[config.mk]
export PLATFORM = asap7
export DESIGN_NAME = memory_arbiter
export DESIGN_NICKNAME = d
export VERILOG_FILES = /design/src/rtl/memory_arbiter_pkg.sv /design/src/rtl/memory_arbiter_rr_arbiter_2.sv /design/src/rtl/memory_arbiter.sv
export SDC_FILE = /design/constraint.sdc
export NUM_CORES = 1
export LEC_CHECK = 0
export ABC_AREA = 1
export BUFFER_PORTS_ARGS = -buffer_cell BUFx3_ASAP7_75t_R
export CAP_MARGIN = 25
export CORE_MARGIN = 0.5
export CORE_UTILIZATION = 30
export CORNER = WC
export CTS_BUF_LIST = BUFx4_ASAP7_75t_R BUFx8_ASAP7_75t_R
export DETAILED_ROUTE_END_ITERATION = 8
export PLACE_DENSITY_LB_ADDON = 0.1
export SYNTH_ARGS = -nofsm -noshare
export SYNTH_HDL_FRONTEND = slang
export SYNTH_SLANG_ARGS = --single-unit
[constraint.sdc]
# times in ps, capacitances in fF
create_clock -name clk -period 780 [get_ports clk]
set_input_delay 39 -clock clk [delete_from_list [all_inputs] [get_ports clk]]
set_output_delay 39 -clock clk [all_outputs]
set_load 10 [all_outputs]
[src/rtl/memory_arbiter_pkg.sv]
// Shared encodings and defaults for the instruction/data cache memory arbiter.
package memory_arbiter_pkg;

  typedef enum logic [1:0] {
    IDLE    = 2'd0,
    ISSUE   = 2'd1,
    RELEASE = 2'd2
  } state_e;

  localparam logic ICACHE = 1'b0;
  localparam logic DCACHE = 1'b1;

  localparam logic MEM_OP_READ  = 1'b0;
  localparam logic MEM_OP_WRITE = 1'b1;

  localparam int DEF_ADDRESS_SIZE    = 12;
  localparam int DEF_CACHE_LINE_SIZE = 128;

endpackage

[src/rtl/memory_arbiter_rr_arbiter_2.sv]
// Two-input round-robin grant: one-hot grant, ties go to the port that did not win last.
module rr_arbiter_2
  import memory_arbiter_pkg::*;
(
  input  logic [1:0] req_i,
  input  logic       last_grant_i,
  output logic [1:0] grant_o
);

  always_comb begin
    grant_o = 2'b00;
    case (req_i)
      2'b01:   grant_o = 2'b01;
      2'b10:   grant_o = 2'b10;
      2'b11:   grant_o = (last_grant_i == ICACHE) ? 2'b10 : 2'b01;
      default: grant_o = 2'b00;
    endcase
  end

endmodule

[src/rtl/memory_arbiter.sv]
// Shares one Memory block between icache (read-only) and dcache (read/write), round-robin.
// Optional ISSUE watchdog enabled by defining MEMORY_ARBITER_TIMEOUT_EN.
module memory_arbiter
  import memory_arbiter_pkg::*;
#(
  parameter int ADDRESS_SIZE    = DEF_ADDRESS_SIZE,
  parameter int CACHE_LINE_SIZE = DEF_CACHE_LINE_SIZE,
  parameter int TIMEOUT_CYCLES  = 32
) (
  input  logic                       clk,
  input  logic                       rst_n,
  input  logic                       ic_req,
  input  logic [ADDRESS_SIZE-1:0]    ic_addr,
  output logic [CACHE_LINE_SIZE-1:0] ic_rdata,
  output logic                       ic_valid,
  input  logic                       dc_req,
  input  logic                       dc_op,
  input  logic [ADDRESS_SIZE-1:0]    dc_addr,
  input  logic [CACHE_LINE_SIZE-1:0] dc_wdata,
  output logic [CACHE_LINE_SIZE-1:0] dc_rdata,
  output logic                       dc_valid,
  output logic                       resp_err,
  output logic                       mem_enable,
  output logic                       mem_op,
  output logic [ADDRESS_SIZE-1:0]    mem_address,
  output logic [CACHE_LINE_SIZE-1:0] mem_data_in,
  output logic                       mem_op_init,
  output logic                       mem_op_done,
  input  logic [CACHE_LINE_SIZE-1:0] mem_data_out,
  input  logic                       mem_data_ready
);

  state_e                     state_q;
  logic                       last_grant_q;
  logic                       cur_port_q;
  logic                       rel_first_q;
  logic [CACHE_LINE_SIZE-1:0] ic_rdata_q;
  logic [CACHE_LINE_SIZE-1:0] dc_rdata_q;
  logic                       ic_valid_q;
  logic                       dc_valid_q;
  logic                       mem_enable_q;
  logic                       mem_op_q;
  logic [ADDRESS_SIZE-1:0]    mem_address_q;
  logic [CACHE_LINE_SIZE-1:0] mem_data_in_q;
  logic                       mem_op_init_q;
  logic                       mem_op_done_q;
  logic [1:0]                 grant_d;

  rr_arbiter_2 u_rr (
    .req_i        ({dc_req, ic_req}),
    .last_grant_i (last_grant_q),
    .grant_o      (grant_d)
  );

`ifdef MEMORY_ARBITER_TIMEOUT_EN
  localparam int TW = $clog2(TIMEOUT_CYCLES + 1);
  logic [TW-1:0] tmo_cnt_q;
  logic          resp_err_q;
  assign resp_err = resp_err_q;
`else
  logic unused_timeout;
  assign unused_timeout = (TIMEOUT_CYCLES != 0);
  assign resp_err       = 1'b0;
`endif

  always_ff @(posedge clk) begin
    if (!rst_n) begin
      state_q       <= IDLE;
      last_grant_q  <= DCACHE;
      cur_port_q    <= ICACHE;
      rel_first_q   <= 1'b0;
      ic_rdata_q    <= '0;
      dc_rdata_q    <= '0;
      ic_valid_q    <= 1'b0;
      dc_valid_q    <= 1'b0;
      mem_enable_q  <= 1'b0;
      mem_op_q      <= MEM_OP_READ;
      mem_address_q <= '0;
      mem_data_in_q <= '0;
      mem_op_init_q <= 1'b0;
      mem_op_done_q <= 1'b0;
`ifdef MEMORY_ARBITER_TIMEOUT_EN
      tmo_cnt_q     <= '0;
      resp_err_q    <= 1'b0;
`endif
    end else begin
      ic_valid_q    <= 1'b0;
      dc_valid_q    <= 1'b0;
      mem_op_init_q <= 1'b0;
`ifdef MEMORY_ARBITER_TIMEOUT_EN
      resp_err_q    <= 1'b0;
`endif
      case (state_q)
        IDLE: begin
          // A ready left over from an aborted or timed-out op must be retired first.
          if (mem_data_ready) begin
            mem_op_done_q <= 1'b1;
          end else begin
            mem_op_done_q <= 1'b0;
            if (grant_d != 2'b00) begin
              cur_port_q    <= grant_d[1];
              last_grant_q  <= grant_d[1];
              mem_enable_q  <= 1'b1;
              mem_op_init_q <= 1'b1;
              mem_op_q      <= grant_d[1] ? dc_op    : MEM_OP_READ;
              mem_address_q <= grant_d[1] ? dc_addr  : ic_addr;
              mem_data_in_q <= grant_d[1] ? dc_wdata : '0;
`ifdef MEMORY_ARBITER_TIMEOUT_EN
              tmo_cnt_q     <= '0;
`endif
              state_q       <= ISSUE;
            end
          end
        end
        ISSUE: begin
          if (mem_data_ready) begin
            if (cur_port_q == DCACHE) begin
              dc_rdata_q <= mem_data_out;
              dc_valid_q <= 1'b1;
            end else begin
              ic_rdata_q <= mem_data_out;
              ic_valid_q <= 1'b1;
            end
            mem_enable_q  <= 1'b0;
            mem_op_done_q <= 1'b1;
            rel_first_q   <= 1'b1;
            state_q       <= RELEASE;
          end
`ifdef MEMORY_ARBITER_TIMEOUT_EN
          else if (tmo_cnt_q == TW'(TIMEOUT_CYCLES - 1)) begin
            if (cur_port_q == DCACHE) begin
              dc_rdata_q <= '0;
              dc_valid_q <= 1'b1;
            end else begin
              ic_rdata_q <= '0;
              ic_valid_q <= 1'b1;
            end
            resp_err_q   <= 1'b1;
            mem_enable_q <= 1'b0;
            state_q      <= IDLE;
          end else begin
            tmo_cnt_q <= tmo_cnt_q + 1'b1;
          end
`endif
        end
        RELEASE: begin
          // Minimum two cycles so the served requester has dropped req before IDLE.
          rel_first_q <= 1'b0;
          if (!rel_first_q && !mem_data_ready) begin
            mem_op_done_q <= 1'b0;
            state_q       <= IDLE;
          end
        end
        default: state_q <= IDLE;
      endcase
    end
  end

  assign ic_rdata    = ic_rdata_q;
  assign ic_valid    = ic_valid_q;
  assign dc_rdata    = dc_rdata_q;
  assign dc_valid    = dc_valid_q;
  assign mem_enable  = mem_enable_q;
  assign mem_op      = mem_op_q;
  assign mem_address = mem_address_q;
  assign mem_data_in = mem_data_in_q;
  assign mem_op_init = mem_op_init_q;
  assign mem_op_done = mem_op_done_q;

endmodule

Word-level counts from Yosys, hierarchy flattened:

Index checks and enable logic that the tools add are counted.

* word-level logic and storage cells: 66
* register bits: 407
* output and inout bits: 403
* input bits: 286

* reduce and logical (&&, ||, !) cells: 17
* mux-type cells: 22
* bitwise operators: 4
* eq/ne operators: 9

Operators with widths (number)
* 2-to-1 mux 128 bit: 1
* AND reduction 3 bit: 5
* 2-to-1 mux 12 bit: 1
* one-hot mux 2 bit (3 select lines): 2
* 2-to-1 mux 1 bit: 10
* 2-to-1 mux 2 bit: 5
* inequality test 2 bit (second input constant): 4
* AND reduction 4 bit: 2
* equality test 2 bit (second input constant): 3
* nonzero test 2 bit: 3
* equality test 2 x 1 -> 1 bit (second input constant): 2
* NOT 1 bit: 4
* one-hot mux 1 bit (2 select lines): 2
* one-hot mux 1 bit (3 select lines): 1
* nonzero test 3 bit: 1
* OR reduction 3 bit: 1
* logical NOT 1 bit: 2
* logical NOT 2 bit: 1
* AND reduction 2 bit: 1
* logical AND 1 bit: 1

Logic depth before layout (Yosys ltp):

Gate-level depths: netlist (run 1).

* depth in word-level cells: 6
* depth in mapped cells: 8
* mapped depth without buffers: 5

Modules after synthesis:

Synthesis (run 1) repeated with hierarchy kept, for this count alone.

* cells, all modules: 2430
* area total of the unflattened synthesis: 318.719 sq um

By module, submodules not included
* memory_arbiter: cells each 2425, seq. area each 118.681 sq um, instances 1, area an instance 318.325 sq um
* rr_arbiter_2: cells each 5, seq. area each 0.000 sq um, instances 1, area an instance 0.394 sq um

Worst setup path before layout (run 1):

No wires, ideal clock.

* kind: reg-to-reg
* start point: reg state_q[1]
* end point: reg ic_rdata_q[69] (netlist: ic_rdata[69])
* cell stages (with the launch flop): 9
* period minus slack after synthesis: 353.2 ps
* data arrival time: 323.2 ps
* data required time: 750.0 ps
* path buffers: 3
* slack: 426.8 ps
* library setup time: 30.0 ps
* cell sequence: DFFHQNx1 > BUFx6f > NAND2x2 > NOR2x2 > NAND2x2 > BUFx12f > BUFx12f > OAI21x1 > NOR2x2

* word-level cells in the longest chain between the ends: 2

Ends and longest elaborated chain
* start: declaration: RTL line memory_arbiter.sv:33 `state_e state_q;`
* start signal: assignment: RTL line memory_arbiter.sv:68 `state_q <= IDLE;`
* start signal: assignment: RTL line memory_arbiter.sv:111 `state_q <= ISSUE;`
* start signal: assignment: RTL line memory_arbiter.sv:127 `state_q <= RELEASE;`
* equality test 2 x 1 -> 1 bit: RTL line memory_arbiter.sv:93 `case (state_q)`
* AND reduction 3 bit (no line)
* end signal: assignment: RTL line memory_arbiter.sv:121 `ic_rdata_q <= mem_data_out;`
* end: declaration: RTL line memory_arbiter.sv:37 `logic [CACHE_LINE_SIZE-1:0] ic_rdata_q;`

Every way passes these cells.
A chain may end at the register's enable or synchronous reset.

Worst setup path after layout (run 1):

* start point: reg state_q[1]
* end point: reg ic_rdata_q[108] (netlist: ic_rdata[108])

The elaborated chain is that of the path after synthesis.

==> summary.txt, run 1 <==
Status: finished clean
Static Leakage: 6740 nW
Xor/xnor share of the synthesized area: 0
Site Rows: 121
Die area: 1150 µm²
Grt ovf: 0
Post-synthesis compound-gate area fraction: 0.208
Post-route DRC: 0
Slew Limit Headroom: 0.141
Syn avg cell area: 0.143 µm²
Crit path kind: register to register
Number of gates resized after CTS: 0
Syn-to-layout area delta: 42.1%
Total number of vias: 24,800
DP HPWL: 6120 µm
Critical path endpoint category: register
Worst-Skew Late Latency: 133 ps
FMAX: 1810 MHz
Initial Util: 0.302
Worst Max-Slew Pin Slew: 275 ps
Hold Path Class: primary input to register
Most used DFF post-synth: DFFHQNx1
CP bufs+invs: 2
GP Congestion: 0.557
CP cell instances: NAND2x2, NOR2x2, NAND2x2, BUFx5, OAI21x1, BUFx2, NOR2x2
Final nets: 4,128
RSZ-0062 raised after global routing: false
Max Cap Viol: 0
Slew Viols, Final: 0
DP Worst Slack: 252 ps
Routed Antenna Nets: 0
CTS root buf: BUFx8
Simple-gate share of the synthesized area: 0.295
CTS tree: done
CTS Buffer Depth: 3
Area of the mapped netlist: 324 µm²
Syn nets: 2,547
Number of global-route vias before repair: 23,700
# setup viols final: 0
DRT Wirelength: 8640 µm
Critical-path top delay cell: DFFHQNx1
Yosys reg bits: 407
CTS clk-pin slew, worst paths: 22 ps
CP arrival: 663 ps
Adder and majority gate portion of the synthesized area: 0
Crit path time final: 553 ps
Hold-fix buffers, CTS: 647
Delay-heaviest family, CP: simple AND/OR/NAND/NOR gates
Cell area after layout: 460 µm²
Core box area: 1070 µm²
Synth unique cells: 24
Syn Inst Count: 2,261
Util after Layout: 0.430
First-pass GRT wire length: 13,000 µm
Largest net degree at the start of global routing: 79
Register Area: 119 µm²
GRT Max-Usage Layer: M2
Reg2reg setup slack: 227 ps
Maximum level of the CTS H-tree: 2
Fillers: 5,600
Clock skew: 9.41 ps
Drt initial violations: 203
Port Buffers: 687
Synth warnings: 1
Non-Filler Instances: 4,189
Largest family of logic cells by synthesized area: simple AND/OR/NAND/NOR gates
CTS buffer count: 56
DR pass1 iterations: 4
Grt M4 use: 0.0582
Post-CTS Repair Setup Buffers: 0
Die X: 33.9 µm
Total power: 1.33 mW
Largest fanout on the critical path: 61
Power per cell area: 2890 nW/µm²
Asr flop ratio synth: 0
Final period util: 0.710
Io pins: 689
Hold Slack: 7.50 ps
Placed cells: 3,118
GRT M3 Usage: 0.162
Peak VDD IR: 1590 µV
ANT cells: 0
Critical path's largest stage delay: 126 ps
Total track usage: 0.0894
GR Util M2: 0.189
Placed Area: 374 µm²
Startpoint type of the worst setup path: register
Final hold violations: 0
Data required time of the worst path: 889 ps
Multi-input logic area: 163 µm²
Register area share after synthesis: 0.366
Post-route setup slack: 227 ps
TritonCTS Sinks: 407
Layout cell share with drive strength beyond 1: 0.597
Vias/cell: 5.91
Die Y: 33.9 µm
Setup TNS: 0 ps
Routed WL per cell: 2.06 µm
layout by cell type, fill, tap and decap left out, types with 56 or more instances in the layout:
cell type / n
INVx1: 432
AND2x4: 203
NOR2x2: 258
OAI21x1: 415
BUFx8: 68
DFFHQNx1: 407
AND2x2: 56
BUFx3: 694
AOI21x1: 158
NAND3x1: 129
BUFx2: 975
cells in the mapped netlist (5+ instances only):
cell	count	area, µm²
AND2x2	56	4.90
AND2x4	203	29.6
AOI21x1	158	18.4
BUFx12f	44	11.5
BUFx2	52	3.79
BUFx3	34	2.97
BUFx5	24	2.80
BUFx6f	11	1.60
DFFHQNx1	407	119
INVx1	433	18.9
NAND2x2	5	0.729
NAND3x1	129	20.7
NOR2x1	16	1.40
NOR2x2	258	37.6
OAI21x1	415	48.4
layer usage:
layer	routed length, µm	vias up
M1	-	10100
M2	3260	12900
M3	3800	1285
M4	1070	447
M5	504	4
M6	0	0
M7	0	-
flip-flops by register name (all words and copies together), names as in the netlist:
register / cells
dc_rdata: 128
ic_rdata: 128
mem_data_in: 128
mem_address: 12
state_q: 2
cur_port_q: 1
dc_valid: 1
ic_valid: 1
last_grant_q: 1
mem_enable: 1
mem_op: 1
mem_op_done: 1
mem_op_init: 1
rel_first_q: 1
final cells by class:
cell class | count | area share
tie cells | 1 | 0.0000950
inverters | 434 | 0.0415
repair buffers | 1692 | 0.294
clock inverters | 7 | 0.000982
flip-flops and latches | 407 | 0.258
clock buffers | 95 | 0.0318
multi-input cells | 1250 | 0.354
well taps | 303 | 0.0192
kinds of logic after synthesis:
group                  Yosys count
and+or+nand+nor                673
DFF                            407
buffers and inverters          603
AOI/OAI and AO/OA              577
other                            1
power by group:
group          total (mW)  switching, mW  leakage, nW  internal [mW]
Combinational       0.343          0.192         5420          0.145
Sequential          0.522        0.00843         1050          0.512
Clock               0.467          0.188          275          0.279
worst min-delay path, stage by stage:
cell and delay, ps:
BUFx2 25, BUFx3 25, BUFx2 32, OAI21x1 23, NOR2x2 16
worst paths after layout:
path                                   from                         end  cells after the start
hold / removal             mem_data_out[94]   ic_rdata[94]$_SDFFE_PN0P_                      5
setup / recovery    state_q[1]$_SDFFE_PN0P_  ic_rdata[108]$_SDFFE_PN0P_                      7
hold reg to reg   last_grant_q$_SDFFE_PN1P_   last_grant_q$_SDFFE_PN1P_                      1
setup reg to reg    state_q[1]$_SDFFE_PN0P_  ic_rdata[108]$_SDFFE_PN0P_                      7
No activity file was read; power rests on OpenSTA's default activity.
==> inputs of run 2 (changes only) <==
==> constraint.sdc (replaced) <==
# times in ps, capacitances in fF
create_clock -name clk -period 560 [get_ports clk]
set_input_delay 28 -clock clk [delete_from_list [all_inputs] [get_ports clk]]
set_output_delay 28 -clock clk [all_outputs]
set_load 10 [all_outputs]
==> summary.txt, run 2 (synthesis results as in run 1) <==
Status: finished clean
CTS buffer count: 56 (unchanged)
Setup TNS: 0 ps (unchanged)
CTS tree: done
Register Area: 119 µm² (unchanged)
Multi-input logic area: 163 µm² (unchanged)
Number of global-route vias before repair: 23,800 (+0.40%)
Final hold violations: 0 (unchanged)
Commonest non-fill, non-tap cell in the layout: BUFx2
Layout cell share with drive strength beyond 1: 0.618 (+0.0212)
Crit path time final: 502 ps (-51.4 ps)
ANT cells: 0 (unchanged)
CTS root buf: BUFx8
Die Y: 33.9 µm (unchanged)
CTS clk-pin slew, worst paths: 22 ps (about the same)
Io pins: 689 (unchanged)
First-pass GRT wire length: 13,100 µm (+0.74%)
Drt initial violations: 250 (+23%)
Slew Viols, Final: 0 (unchanged)
Post-route DRC: 0 (unchanged)
Post-CTS Repair Setup Buffers: 0 (unchanged)
Hold Path Class: primary input to register
Hold-fix buffers, CTS: 653 (+0.93%)
Worst-Skew Late Latency: 133 ps (about the same)
Site Rows: 121 (unchanged)
Final nets: 4,341 (+5.2%)
Die X: 33.9 µm (unchanged)
DP HPWL: 6290 µm (+2.8%)
GP Congestion: 0.557 (about the same)
Syn-to-layout area delta: 47.1%
# setup viols final: 0 (unchanged)
Initial Util: 0.302 (unchanged)
Hold Slack: 6.74 ps (-0.758 ps)
Maximum level of the CTS H-tree: 2 (unchanged)
Cell area after layout: 477 µm² (+3.5%)
Die area: 1150 µm² (unchanged)
RSZ-0062 raised after global routing: false
Final period util: 0.896 (+0.187)
Placed Area: 377 µm² (+0.77%)
Power per cell area: 3950 nW/µm² (+36%)
TritonCTS Sinks: 407 (unchanged)
Largest net degree at the start of global routing: 59 (-25%)
Fillers: 5,705 (+1.9%)
Routed Antenna Nets: 0 (unchanged)
DR pass1 iterations: 4 (unchanged)
Largest fanout on the critical path: 21 (-66%)
CP arrival: 612 ps (-51 ps)
Data required time of the worst path: 670 ps (-220 ps)
DRT Wirelength: 8780 µm (+1.6%)
Slew Limit Headroom: 0.221 (+0.0800)
Port Buffers: 687 (unchanged)
FMAX: 1990 MHz (+10%)
Max Cap Viol: 0 (unchanged)
Peak VDD IR: 3110 µV (+95%)
Static Leakage: 7160 nW (+6.3%)
Core box area: 1070 µm² (unchanged)
Worst Max-Slew Pin Slew: 249 ps (-25.6 ps)
Total track usage: 0.0904 (+0.000940)
Routed WL per cell: 1.99 µm (-3.4%)
Startpoint type of the worst setup path: register
Grt ovf: 0 (unchanged)
Critical path endpoint category: register
Vias/cell: 5.83 (-1.4%)
CTS Buffer Depth: 3 (unchanged)
Clock skew: 9.90 ps (+0.490 ps)
Total number of vias: 25,700 (+3.7%)
Commonest cells after routing, fill and taps aside: 1,172 x BUFx2, 699 x BUFx3, 432 x INVx1, 415 x OAI21x1, 407 x DFFHQNx1
Crit path kind: register to register
run 2: cell types whose count changed in the layout (fill, tap and decap cells not counted), sizes merged:
cell  delta
BUF    +214
INV      +2
run 2: per-stage QoR:
step	power, mW	instances	setup WS (ps)	utilization
2_1_floorplan	1.04	2261	207	-
3_3_place_gp	1.14	3147	114	0.352
3_5_place_dp	1.14	3147	105	0.352
4_1_cts	1.85	3905	62.7	0.411
5_1_grt	1.94	4405	40.1	0.445
6_report	1.88	4405	58.0	0.445
run 2: path summary, 6_finish.rpt:
kind | start | to | slack [ps] | depth (start not counted)
max | state_q[0]$_SDFFE_PN0P_ | mem_data_in[122]$_SDFFE_PN0P_ | 58 | 8
min reg2reg | last_grant_q$_SDFFE_PN1P_ | last_grant_q$_SDFFE_PN1P_ | 88 | 1
min | ic_req | last_grant_q$_SDFFE_PN1P_ | 7 | 4
max reg2reg | state_q[0]$_SDFFE_PN0P_ | mem_data_in[122]$_SDFFE_PN0P_ | 58 | 8
run 2: critical path, cell delays in order (launching register included):
cell and delay (ps):
DFFHQNx1 101, BUFx2 63, NAND2x2 31, NOR2x2 53, BUFx3 102, NAND3x1 28
BUFx2 36, AOI21x1 17, BUFx2 35
run 2: layer usage:
layer | up-vias | GRT usage | routed length (µm)
M5 | 4 | 0.0320 | 410
M1 | 10500 | - | -
M4 | 416 | 0.0575 | 1050
M3 | 1287 | 0.169 | 4070
M6 | 2 | 0 | 0
M7 | - | 0 | 2
M2 | 13400 | 0.188 | 3250
run 2: area by class of cell:
cell class / count / share of cell area
multi-input cells: 1250 / 0.342
tie cells: 1 / 0.0000918
well taps: 303 / 0.0185
clock buffers: 96 / 0.0319
repair buffers: 1905 / 0.317
inverters: 434 / 0.0401
flip-flops and latches: 407 / 0.249
clock inverters: 9 / 0.00116
run 2: power breakdown:
part	total (mW)	leakage [nW]	switching, mW	internal [mW]
Combinational	0.487	5830	0.271	0.210
Clock	0.667	288	0.263	0.405
Sequential	0.726	1050	0.0115	0.713
==> inputs of run 3 (changes only) <==
--- a/config.mk
+++ b/config.mk
@@ -13,7 +13,8 @@
 export CORNER = WC
 export CTS_BUF_LIST = BUFx4_ASAP7_75t_R BUFx8_ASAP7_75t_R
 export DETAILED_ROUTE_END_ITERATION = 8
-export PLACE_DENSITY_LB_ADDON = 0.1
+export GPL_TIMING_DRIVEN = 1
+export PLACE_DENSITY = 0.62
 export SYNTH_ARGS = -nofsm -noshare
 export SYNTH_HDL_FRONTEND = slang
 export SYNTH_SLANG_ARGS = --single-unit
==> summary.txt, run 3 (synthesis results as in run 1) <==
Startpoint type of the worst setup path: register
Number of gates resized after CTS: 0
Crit path time final: 501 ps (-1.40 ps)
DP Worst Slack: 104 ps (-1.17 ps)
Slew Viols, Final: 0 (unchanged)
Slew Limit Headroom: 0.292 (+0.0710)
GP Congestion: 0.574 (+3.1%)
Syn-to-layout area delta: 46.4%
Largest fanout on the critical path: 27 (+29%)
Status: finished clean
Die X: 33.9 µm (unchanged)
Seq pwr share: 0.394 (+0.008)
Clock power frac: 0.342 (-0.013)
Total track usage: 0.0856 (-0.00482)
Reg2Reg Depth: 7 (-1)
Total number of vias: 26,000 (+1.3%)
Routed Antenna Nets: 0 (unchanged)
RSZ-0062 raised after global routing: false
Post-CTS Repair Setup Buffers: 0 (unchanged)
Final nets: 4,325 (-0.37%)
Fillers: 4,766 (-16%)
Commonest non-fill, non-tap cell in the layout: BUFx2
CTS root buf: BUFx8
Sw frac: 0.296 (+0.00590)
Worst-Skew Late Latency: 132 ps (-2 ps)
Worst Max-Slew Pin Slew: 227 ps (-22.7 ps)
Final hold violations: 0 (unchanged)
Layout cell share with drive strength beyond 1: 0.617 (-0.00196)
Hold Path Class: primary input to register
Maximum level of the CTS H-tree: 2 (unchanged)
Clock skew: 10.0 ps (+0.128 ps)
Min-Delay Path Depth: 5 (+1)
First-pass GRT wire length: 12,500 µm (-4.2%)
Io pins: 689 (unchanged)
Initial Util: 0.302 (unchanged)
Switch Pwr: 0.545 mW (-0.10%)
Post-route setup slack: 59.4 ps (+1.40 ps)
CTS buffer count: 55 (-1.8%)
# setup viols final: 0 (unchanged)
Power per cell area: 3880 nW/µm² (-1.6%)
ANT cells: 0 (unchanged)
Max Cap Viol: 0 (unchanged)
CTS clk-pin slew, worst paths: 21 ps (about the same)
Number of global-route vias before repair: 23,000 (-3.2%)
FMAX: 2000 MHz (+0.28%)
Site Rows: 121 (unchanged)
TritonCTS Sinks: 407 (unchanged)
DP HPWL: 5810 µm (-7.7%)
Logic pwr share: 0.264 (+0.005)
Die Y: 33.9 µm (unchanged)
Routed WL per cell: 1.96 µm (-1.6%)
Crit path kind: register to register
CTS tree: done
DRT Wirelength: 8600 µm (-2.1%)
DR pass1 iterations: 6 (+2)
Port Buffers: 687 (unchanged)
CP arrival: 611 ps (about the same)
CTS Buffer Depth: 3 (unchanged)
Grt ovf: 0 (unchanged)
Peak VDD IR: 3010 µV (-3.4%)
Static Leakage: 7100 nW (-0.84%)
Critical path endpoint category: register
Final period util: 0.894 (-0.00251)
Vias/cell: 5.93 (+1.7%)
Commonest cells after routing, fill and taps aside: 1,159 x BUFx2, 706 x BUFx3, 432 x INVx1, 415 x OAI21x1, 407 x DFFHQNx1
Largest net degree at the start of global routing: 48 (-19%)
Data required time of the worst path: 670 ps (about the same)
Core box area: 1070 µm² (unchanged)
Post-route DRC: 0 (unchanged)
Drt initial violations: 301 (+20%)
P_int: 1.29 mW (-2.9%)
Setup TNS: 0 ps (unchanged)
Die area: 1150 µm² (unchanged)
run 3: cell count changes in the layout (fill, tap and decap cells not counted):
cell,delta
BUFx2,-13
INVx3,+4
BUFx5,-5
BUFx3,+7
CKINVDCx6p67,+1
BUFx4,+1
BUFx8,-10
INVx2,-3
BUFx6f,-3
run 3: layout make-up:
type	instances	area, µm²	share of cell area
clock buffer	88	13.7	0.0289
clock inverter	11	1.02	0.00215
inverter	434	19.1	0.0403
multi-input combinational	1250	163	0.344
sequential	407	119	0.250
tap	303	8.84	0.0186
tie	1	0.0437	0.0000923
timing repair buffer	1890	150	0.316
run 3: power by group through the flow:
| stage | combinational, mW | sequential [mW] | clock (mW) |
|---|---|---|---|
| after floorplan | 0.297 | 0.747 | 0 |
| after global placement | 0.387 | 0.748 | 0 |
| after detailed placement | 0.387 | 0.748 | 0 |
| after CTS | 0.441 | 0.726 | 0.639 |
| after global routing | 0.503 | 0.727 | 0.667 |
| final | 0.485 | 0.726 | 0.630 |
run 3: routing by layer:
metal / routed length (µm) / vias up / track usage
M4: 1200 / 360 / 0.0567
M3: 4030 / 1595 / 0.160
M5: 325 / 2 / 0.0232
M2: 3050 / 13600 / 0.181
M6: 0 / 0 / 0
M7: 0 / - / 0
M1: - / 10500 / -
run 3: per-stage QoR:
stage	instance area (µm²)	total power, mW	hold WS [ps]	std cells	util
3_3_place_gp	376	1.13	72.3	3149	0.352
5_1_grt	474	1.90	-0.451	4384	0.443
4_1_cts	439	1.81	-75.6	3898	0.410
2_1_floorplan	324	1.04	41.4	2261	-
3_5_place_dp	376	1.14	72.4	3149	0.352
6_report	474	1.84	8.51	4384	0.443
run 3: path summary, 6_finish.rpt:
path | slack, ps | startpoint | endpoint
max | 59 | state_q[0]$_SDFFE_PN0P_ | dc_rdata[91]$_SDFFE_PN0P_
min | 9 | mem_data_ready | mem_enable$_SDFFE_PN0P_
max reg2reg | 59 | state_q[0]$_SDFFE_PN0P_ | dc_rdata[91]$_SDFFE_PN0P_
min reg2reg | 88 | last_grant_q$_SDFFE_PN1P_ | last_grant_q$_SDFFE_PN1P_
run 3: repair_timing:
item / in CTS / in global routing
setup endpoints to repair: 0 / 0
hold buffers: 650 / 486
hold endpoints to repair: 405 / 201
run 3: critical path: stages (launching register included):
cell and delay (ps):
DFFHQNx1 122, NOR2x2 55, NAND2x2 62, BUFx3 103, OAI21x1 33, BUFx2 45, NOR2x2 14, BUFx2 25
